### config.mk
export PLATFORM = asap7
export DESIGN_NAME = softmax_denom_accum_flat
export DESIGN_NICKNAME = d
export VERILOG_FILES = /design/src/rtl/softmax_denom_accum_if.sv /design/src/rtl/softmax_denom_accum.sv /design/src/flat_wrapper.sv
export SDC_FILE = /design/constraint.sdc
export NUM_CORES = 1
export LEC_CHECK = 0
export ABC_AREA = 1
export BUFFER_PORTS_ARGS = -buffer_cell BUFx4_ASAP7_75t_R
export CAP_MARGIN = 10
export CORE_ASPECT_RATIO = 1.5
export CORE_MARGIN = 1.2
export CORE_UTILIZATION = 50
export CORNER = BC
export CTS_CLUSTER_DIAMETER = 30
export DETAILED_ROUTE_END_ITERATION = 8
export HOLD_SLACK_MARGIN = 6.0
export PLACE_DENSITY = 0.72
export SKIP_LAST_GASP = 1
export SYNTH_ARGS = -nofsm -noshare
export SYNTH_HDL_FRONTEND = slang
export SYNTH_SLANG_ARGS = --single-unit
### constraint.sdc
# times in ps, capacitances in fF
create_clock -name clk -period 220 [get_ports clk]
set_input_delay 11 -clock clk [delete_from_list [all_inputs] [get_ports clk]]
set_output_delay 11 -clock clk [all_outputs]
set_load 2 [all_outputs]
### src/rtl/softmax_denom_accum_if.sv
// Handshake bundle for softmax_denom_accum.
//   master : producer of exponentials and consumer of (num, den) pairs (testbench / datapath)
//   slave  : the accumulator block itself
// Signals:
//   in_valid/in_ready/in_exp           element input stream
//   out_valid/out_ready                pair output handshake
//   out_num/out_den/out_idx/out_last   replayed element, vector sum, position, last flag
//   sat/zero_sum                       per-vector status, meaningful while draining
interface softmax_denom_accum_if #(
  parameter int unsigned N  = 8,
  parameter int unsigned DW = 8,
  parameter int unsigned SW = 9,
  parameter int unsigned IW = $clog2(N)
);
  logic          in_valid;
  logic          in_ready;
  logic [DW-1:0] in_exp;
  logic          out_valid;
  logic          out_ready;
  logic [DW-1:0] out_num;
  logic [SW-1:0] out_den;
  logic [IW-1:0] out_idx;
  logic          out_last;
  logic          sat;
  logic          zero_sum;

  modport master (
    output in_valid, in_exp, out_ready,
    input  in_ready, out_valid, out_num, out_den, out_idx, out_last, sat, zero_sum
  );

  modport slave (
    input  in_valid, in_exp, out_ready,
    output in_ready, out_valid, out_num, out_den, out_idx, out_last, sat, zero_sum
  );
endinterface

### src/rtl/softmax_denom_accum.sv
// Approximate-softmax denominator accumulator, feeding the 9-bit-denominator divider.
// Collects N exponentials (one per accepted cycle) into a buffer while summing them with
// saturation, then replays every element as a registered (numerator, denominator) pair.
// Ports:
//   clk   rising-edge clock
//   rst_n synchronous active-low reset
//   bus   softmax_denom_accum_if slave modport (input stream, output pairs, status flags)
module softmax_denom_accum #(
  parameter int unsigned N  = 8,
  parameter int unsigned DW = 8,
  parameter int unsigned SW = 9,
  parameter int unsigned IW = $clog2(N)
) (
  input logic                   clk,
  input logic                   rst_n,
  softmax_denom_accum_if.slave  bus
);

  typedef enum logic [0:0] {StAccum, StDrain} state_e;

  localparam logic [IW-1:0] LastIdx = IW'(N - 1);

  state_e        r_state;
  logic [DW-1:0] r_buf [N];
  logic [IW-1:0] r_wr_ptr;
  logic [IW-1:0] r_rd_ptr;
  logic [SW-1:0] r_sum;
  logic          r_sat_acc;
  logic          r_in_ready;
  logic          r_out_valid;
  logic [DW-1:0] r_out_num;
  logic [SW-1:0] r_out_den;
  logic          r_out_last;
  logic          r_sat;
  logic          r_zero_sum;

  logic          w_in_hs;
  logic          w_out_hs;
  logic [SW:0]   w_sum_ext;
  logic          w_ovf;
  logic [SW-1:0] w_sum_sat;
  logic [IW-1:0] w_rd_nxt;

  assign w_in_hs   = r_in_ready & bus.in_valid;
  assign w_out_hs  = r_out_valid & bus.out_ready;
  // One extra bit catches the carry; anything with that bit set exceeds 2^SW - 1.
  assign w_sum_ext = {1'b0, r_sum} + (SW + 1)'(bus.in_exp);
  assign w_ovf     = w_sum_ext[SW];
  assign w_sum_sat = w_ovf ? {SW{1'b1}} : w_sum_ext[SW-1:0];
  assign w_rd_nxt  = r_rd_ptr + 1'b1;

  // Element storage needs no reset; only slots written this vector are ever read.
  always_ff @(posedge clk) begin
    if (rst_n && w_in_hs) begin
      r_buf[r_wr_ptr] <= bus.in_exp;
    end
  end

  always_ff @(posedge clk) begin
    if (!rst_n) begin
      r_state     <= StAccum;
      r_wr_ptr    <= '0;
      r_rd_ptr    <= '0;
      r_sum       <= '0;
      r_sat_acc   <= 1'b0;
      r_in_ready  <= 1'b1;
      r_out_valid <= 1'b0;
      r_out_num   <= '0;
      r_out_den   <= '0;
      r_out_last  <= 1'b0;
      r_sat       <= 1'b0;
      r_zero_sum  <= 1'b0;
    end else begin
      unique case (r_state)
        StAccum: begin
          if (w_in_hs) begin
            r_sum     <= w_sum_sat;
            r_sat_acc <= r_sat_acc | w_ovf;
            if (r_wr_ptr == LastIdx) begin
              r_state     <= StDrain;
              r_wr_ptr    <= '0;
              r_rd_ptr    <= '0;
              r_in_ready  <= 1'b0;
              r_out_valid <= 1'b1;
              // Slot 0 was filled on an earlier cycle since N >= 2.
              r_out_num   <= r_buf[0];
              r_out_last  <= 1'b0;
              r_sat       <= r_sat_acc | w_ovf;
              // A zero sum is replaced by 1 so the divider never sees Y == 0.
              if (w_sum_sat == '0) begin
                r_out_den  <= SW'(1);
                r_zero_sum <= 1'b1;
              end else begin
                r_out_den  <= w_sum_sat;
                r_zero_sum <= 1'b0;
              end
            end else begin
              r_wr_ptr <= r_wr_ptr + 1'b1;
            end
          end
        end
        StDrain: begin
          if (w_out_hs) begin
            if (r_out_last) begin
              r_state     <= StAccum;
              r_in_ready  <= 1'b1;
              r_out_valid <= 1'b0;
              r_rd_ptr    <= '0;
              r_sum       <= '0;
              r_sat_acc   <= 1'b0;
              r_wr_ptr    <= '0;
              r_out_num   <= '0;
              r_out_den   <= '0;
              r_out_last  <= 1'b0;
              r_sat       <= 1'b0;
              r_zero_sum  <= 1'b0;
            end else begin
              r_rd_ptr   <= w_rd_nxt;
              r_out_num  <= r_buf[w_rd_nxt];
              r_out_last <= (w_rd_nxt == LastIdx);
            end
          end
        end
      endcase
    end
  end

  assign bus.in_ready  = r_in_ready;
  assign bus.out_valid = r_out_valid;
  assign bus.out_num   = r_out_num;
  assign bus.out_den   = r_out_den;
  assign bus.out_idx   = r_rd_ptr;
  assign bus.out_last  = r_out_last;
  assign bus.sat       = r_sat;
  assign bus.zero_sum  = r_zero_sum;

endmodule

### src/flat_wrapper.sv
// flat-port wrapper written by rule: the top's interface ports become plain ports
module softmax_denom_accum_flat 
#(
  parameter int unsigned N  = 8,
  parameter int unsigned DW = 8,
  parameter int unsigned SW = 9,
  parameter int unsigned IW = $clog2(N)
)
  (clk, rst_n, bus_in_valid, bus_in_exp, bus_out_ready, bus_in_ready, bus_out_valid, bus_out_num, bus_out_den, bus_out_idx, bus_out_last, bus_sat, bus_zero_sum);
  softmax_denom_accum_if #(.N(N), .DW(DW), .SW(SW), .IW(IW)) bus_i ();
  input logic clk;
  input logic rst_n;
  input wire logic [$bits(bus_i.in_valid)-1:0] bus_in_valid;
  input wire logic [$bits(bus_i.in_exp)-1:0] bus_in_exp;
  input wire logic [$bits(bus_i.out_ready)-1:0] bus_out_ready;
  output wire logic [$bits(bus_i.in_ready)-1:0] bus_in_ready;
  output wire logic [$bits(bus_i.out_valid)-1:0] bus_out_valid;
  output wire logic [$bits(bus_i.out_num)-1:0] bus_out_num;
  output wire logic [$bits(bus_i.out_den)-1:0] bus_out_den;
  output wire logic [$bits(bus_i.out_idx)-1:0] bus_out_idx;
  output wire logic [$bits(bus_i.out_last)-1:0] bus_out_last;
  output wire logic [$bits(bus_i.sat)-1:0] bus_sat;
  output wire logic [$bits(bus_i.zero_sum)-1:0] bus_zero_sum;
  assign bus_i.in_valid = bus_in_valid;
  assign bus_i.in_exp = bus_in_exp;
  assign bus_i.out_ready = bus_out_ready;
  assign bus_in_ready = bus_i.in_ready;
  assign bus_out_valid = bus_i.out_valid;
  assign bus_out_num = bus_i.out_num;
  assign bus_out_den = bus_i.out_den;
  assign bus_out_idx = bus_i.out_idx;
  assign bus_out_last = bus_i.out_last;
  assign bus_sat = bus_i.sat;
  assign bus_zero_sum = bus_i.zero_sum;
  softmax_denom_accum #(.N(N), .DW(DW), .SW(SW), .IW(IW)) u_core (.clk(clk), .rst_n(rst_n), .bus(bus_i));
endmodule
* Word-level counts from Yosys, hierarchy flattened
Memory sizes are Yosys's and may differ from the RTL's.
Index checks and enable logic that the tools add are counted.
** Storage, ports and cells
- Output and inout port bits :: 25
- Memories kept :: 1
- Bits in registers :: 39
- RAM bits :: 64
- Input bits :: 12
- Logic and storage cells :: 84
** Memory list
- u_core.r_buf :: depth 8, bits a word 8, rd ports 2, clocked after memory_dff 0, write ports 1, RTL line softmax_denom_accum.sv:24 : logic [DW-1:0] r_buf [N];
** Cells by class
- Bitwise gates (word level) :: 4
- Add/sub/neg operators :: 3
- Reductions and logical operators :: 5
- Multiplexer cells :: 53
- Eq/ne operators :: 6
** Operators with widths (count)
- two-way mux 9 bit :: 7
- case mux 9 bit (2 select lines) :: 2
- two-way mux 8 bit :: 4
- two-way mux 3 bit :: 8
- two-way mux 1 bit :: 22
- case mux 8 bit (2 select lines) :: 1
- case mux 1 bit (2 select lines) :: 7
- case mux 3 bit (2 select lines) :: 2
- adder 9 x 8 -> 10 bit :: 1
- zero test 9 bit :: 1
- adder 3 x 1 -> 3 bit (second input constant) :: 2
- equality test 3 bit (second input constant) :: 2
- AND reduction 3 bit :: 2
- != test 2 x 1 -> 1 bit (second input constant) :: 2
- != test 2 bit (second input constant) :: 2
- AND reduction 4 bit :: 1
- AND 1 bit :: 2
- logical AND 1 bit :: 1
- inverter 1 bit :: 1
- OR 1 bit :: 1

* Longest topological paths before layout
- Depth in word-level cells :: 7
- Mapped depth :: 12
- Gate-level depth less buffers :: 12

* Least setup slack after synthesis
Ideal clock, no wire load.
- Path kind :: flip-flop to flip-flop
- From :: reg u_core.r_in_ready (netlist: u_core.bus.in_ready)
- To :: reg u_core.r_sat_acc
- Data required time :: 209.9 ps
- Setup time :: 10.1 ps
- Path slack :: -1.1 ps
- Clock period less this slack :: 221.1 ps
- Stages on the path, launching flop included :: 11
- Path buffers :: 1
- Arrival time :: 211.0 ps
- Cells stage by stage :: DFFHQNx1 INVx4 AND3x1 BUFx6f NAND3x2 NAND2x2 INVx5 NOR2x2 NOR2x2 AO21x2 OA211x2
** Between the ends
- Longest elaborated chain between the ends :: 3
** Ends and longest elaborated chain
- start: declaration :: RTL line softmax_denom_accum.sv:29 : logic r_in_ready;
- start signal: assignment :: RTL line softmax_denom_accum.sv:66 : r_in_ready <= 1'b1;
- start signal: assignment :: RTL line softmax_denom_accum.sv:83 : r_in_ready <= 1'b0;
- start signal: assignment :: RTL line softmax_denom_accum.sv:106 : r_in_ready <= 1'b1;
- AND 1 bit :: RTL line softmax_denom_accum.sv:44 : assign w_in_hs = r_in_ready & bus.in_valid;
- != test 2 x 1 -> 1 bit (no line)
- AND reduction 3 bit (no line)
- end signal: assignment :: RTL line softmax_denom_accum.sv:78 : r_sat_acc <= r_sat_acc | w_ovf;
- end: declaration :: RTL line softmax_denom_accum.sv:28 : logic r_sat_acc;
No other way between the ends.
A chain may end at the register's enable or synchronous reset.

* Worst setup path in the final report
- From :: reg u_core.r_sum[0]
- To :: reg u_core.r_sum[7]
** Between the ends
- Longest elaborated chain between the ends :: 4
** Ends and longest elaborated chain
- start: declaration :: RTL line softmax_denom_accum.sv:27 : logic [SW-1:0] r_sum;
- start signal: assignment :: RTL line softmax_denom_accum.sv:77 : r_sum <= w_sum_sat;
- adder 9 x 8 -> 10 bit :: RTL line softmax_denom_accum.sv:47 : assign w_sum_ext = {1'b0, r_sum} + (SW + 1)'(bus.in_exp);
- two-way mux 9 bit :: RTL line softmax_denom_accum.sv:49 : assign w_sum_sat = w_ovf ? {SW{1'b1}} : w_sum_ext[SW-1:0];
- two-way mux 9 bit :: RTL line softmax_denom_accum.sv:76 : if (w_in_hs) begin
- case mux 9 bit (2 select lines) :: RTL line softmax_denom_accum.sv:74 : unique case (r_state)
No other way between the ends. The select of a mux whose other input is x is not followed.

==> metrics.txt <==
outcome finished clean; Distinct cells, synth 32; area grow syn2layout 15.28%; reg2reg start u_core.r_sum[0]; CP Class register to register; Hold Fails Final Rpt 0; fin crit share 98.33%; Inserted Clock Buffers 9; post-route cell area 84.49 sq um; r2r endpoint u_core.r_sum[7]; vias in the first global route 4,975; worst rel slew slack 78.63%; final layout net count 680; port buffer count 36; DR vias 5,235; wire length on M3 894 microns; worst hold path depth 4; dpl hpwl 1182 microns; MaxCap Viol Count 0; Post-Syn Nets 608; DRC violations left 0; placed cell area 80.80 sq um; r2r worst-path depth 11; RSZ-0062 raised after global routing true; Post-CTS Resized 0; setup slack at placement -1.625 ps; wirelength, routed 1599 microns; post-route setup TNS 0 ps; Die ar. 211.6 sq um; timing-limited maximum frequency 4622 MHz; cell family with most CP delay compound AO/OA/AOI/OAI gates; Slowest-stage cell, CP DFFHQNx1; crit end category register; PD cells 20,870 mW/mm^2; Synth Warn # 1; GPL Wtd Cong 0.6209; Chip Height 17.23 microns; largest net degree at the start of global routing 18; slew at the pin with the worst max-slew slack 68.37 ps; CTS H-tree depth 3; worst-case clock buffer depth 2; Clock Sinks 103; worst hold path endpoint u_core.bus.out_num[5]; worst clock skew 4.113 ps; Clock transition at path regs 23 ps; Worst Hold Launch rst_n; die width 12.29 microns; cell area after synthesis 73.29 sq um; DR WL/cell 2.050 microns; Initial Util 51.15%; M4 WL 108 microns; Worst setup SP type register; global-route wire length before repair 2471 microns; Crit Path Max Fanout 4; grt total ovfl 0; Max rail drop VDD 8791 uV; Min-Delay Path Class input port to register; Post-DRT Antenna Nets 0; crit path cell chain INVx1 > NAND2x1 > BUFx3 > NAND2x1 > AOI21x1 > OAI21x1 > AO21x1 > XOR2x2 > NOR2x1 > NOR2x1 > OA21x2; sequential cell area fraction in the yosys report 40.98%; minimum clock period after layout 216.3 ps; CTS tree built; fraction of layout cells with a size suffix above 1 26.49%; # setup viols final 0; worst skew pair latency 50 ps; crit-path max cell delay 42 ps; Vias/cell 6.712; length of routed wiring on M2 546 microns; Required @ worst endpoint 263 ps; Avg Inst Size Synth 0.1232 sq um; GRT Total Usage 9.203%; row cnt 54; Reg2Reg Setup Slack 4 ps; # diodes 0; CTS Root Cell BUFx4; final worst slack 3.665 ps; flops & latches, synth 103; Mapped Cells 595; # IOs 37; Placeable Area 143.3 sq um; Final Max Tran Viols 0; P_leak 0.05489 uW; buffers and inverters on the worst path 2; WP data arrival 259 ps; Pre-Repair DR Iteration Count 4; initial DRC count 105
==> per-layer routing <==
layer	vias up	GRT usage, %	part of all wire (%)
M4	50	1.681	6.8
M2	2861	18.09	34
M7	-	0	0
M6	0	0	0
M3	249	21.55	56
M5	0	2.658	3.1
M1	2075	-	-
==> cell families (layout without fill, tap and decap cells) <==
group | Yosys count | in the layout | share of synthesized area [%]
flops | 103 | 103 | 40.98
xor+xnor | 13 | 13 | 2.845
buf+inv | 139 | 216 | 9.827
compound gates | 185 | 185 | 26.76
fa+ha+maj | 3 | 3 | 0.6366
simple gates | 152 | 152 | 18.96
==> worst max-delay path by stage <==
stage               depth (start not counted)             endpoint  slack (ps)                start
floorplan                                  10     u_core.r_sat_acc          -1  u_core.bus.in_ready
global placement                           12  u_core.bus.zero_sum         0.1      u_core.r_sum[0]
detailed placement                         12  u_core.bus.zero_sum          -2      u_core.r_sum[0]
CTS                                        12  u_core.bus.zero_sum           4      u_core.r_sum[0]
global route                               12  u_core.bus.zero_sum          -3      u_core.r_sum[0]
finish                                     11      u_core.r_sum[7]           4      u_core.r_sum[0]
==> stage by stage <==
step / utilization, % / instances / total power [uW] / hold WS [ps]
floorplan: - / 595 / 1273 / 31.53
global placement: 56.39 / 741 / 1322 / 36.29
detailed placement: 56.39 / 741 / 1326 / 36.80
CTS: 58.90 / 779 / 1762 / 10.24
global route: 58.96 / 780 / 1804 / 9.380
finish: 58.96 / 780 / 1764 / 10.40
==> power by group <==
group / switching [uW] / total, uW / internal (uW)
Combinational: 185 / 391 / 207
Sequential: 66.5 / 919 / 852
Clock: 243 / 453 / 210
Total: 495 / 1760 / 1270
==> repair_timing <==
action	in CTS	in global routing
hold buffers	22	0
endpoints found under the setup margin	0	7
endpoints found under the hold margin	84	0
setup buffers	0	1
==> registers in the layout, indices dropped and copies added (netlist names) <==
signal	flops
u_core.r_buf	64
u_core.bus.out_den	9
u_core.r_sum	9
u_core.bus.out_num	8
u_core.bus.out_idx	3
u_core.r_wr_ptr	3
u_core.bus.in_ready	1
u_core.bus.out_last	1
u_core.bus.out_valid	1
u_core.bus.sat	1
u_core.bus.zero_sum	1
u_core.r_sat_acc	1
u_core.r_state	1
==> worst register-to-register path: cells and delay by family, from the launching register on <==
family                 cells  stage delay, ps
AO/OA/AOI/OAI              4              65
AND/OR/NAND/NOR            4              52
flip-flops                 1              42
buffers and inverters      2              27
XOR/XNOR                   1              24
==> cell type report <==
cell class | instances | area (sq um)
fill | 763 | 58.80
multi-input combinational | 353 | 36.06
sequential | 103 | 30.03
timing repair buffer | 91 | 8.340
inverter | 109 | 4.913
tap | 108 | 3.149
clock buffer | 13 | 1.735
clock inverter | 3 | 0.2624
==> cells in the mapped netlist, drive strengths merged <==
cell type | instances | area share [%]
AOI22 | 9 | 1.8
NAND3 | 3 | 0.84
AND2 | 17 | 2.0
INV | 109 | 6.7
FA | 1 | 0.28
OAI21 | 2 | 0.32
XOR2 | 7 | 1.5
NAND2 | 27 | 3.3
NOR2 | 86 | 10
AO221 | 6 | 1.2
AND3 | 18 | 2.1
DFFHQN | 103 | 41
XNOR2 | 6 | 1.3
OA211 | 6 | 0.95
AO22 | 29 | 5.2
BUF | 30 | 3.1
AO32 | 9 | 1.4
AO21 | 88 | 11
OA21 | 23 | 3.2
OAI22 | 2 | 0.40
MAJ | 2 | 0.36
AOI21 | 11 | 1.8
NOR3 | 1 | 0.22
==> cell usage in the layout, fill, tap and decap left out, drive strengths merged, types with 3 or more instances in the layout <==
master / count
AOI21: 11
AO21: 88
XOR2: 7
AND2: 17
INV: 112
AO22: 29
XNOR2: 6
NAND2: 27
NOR2: 86
DFFHQN: 103
OA21: 23
AOI22: 9
AND3: 18
NAND3: 3
AO32: 9
OA211: 6
AO221: 6
BUF: 104
(Power assumes the default switching activity.)
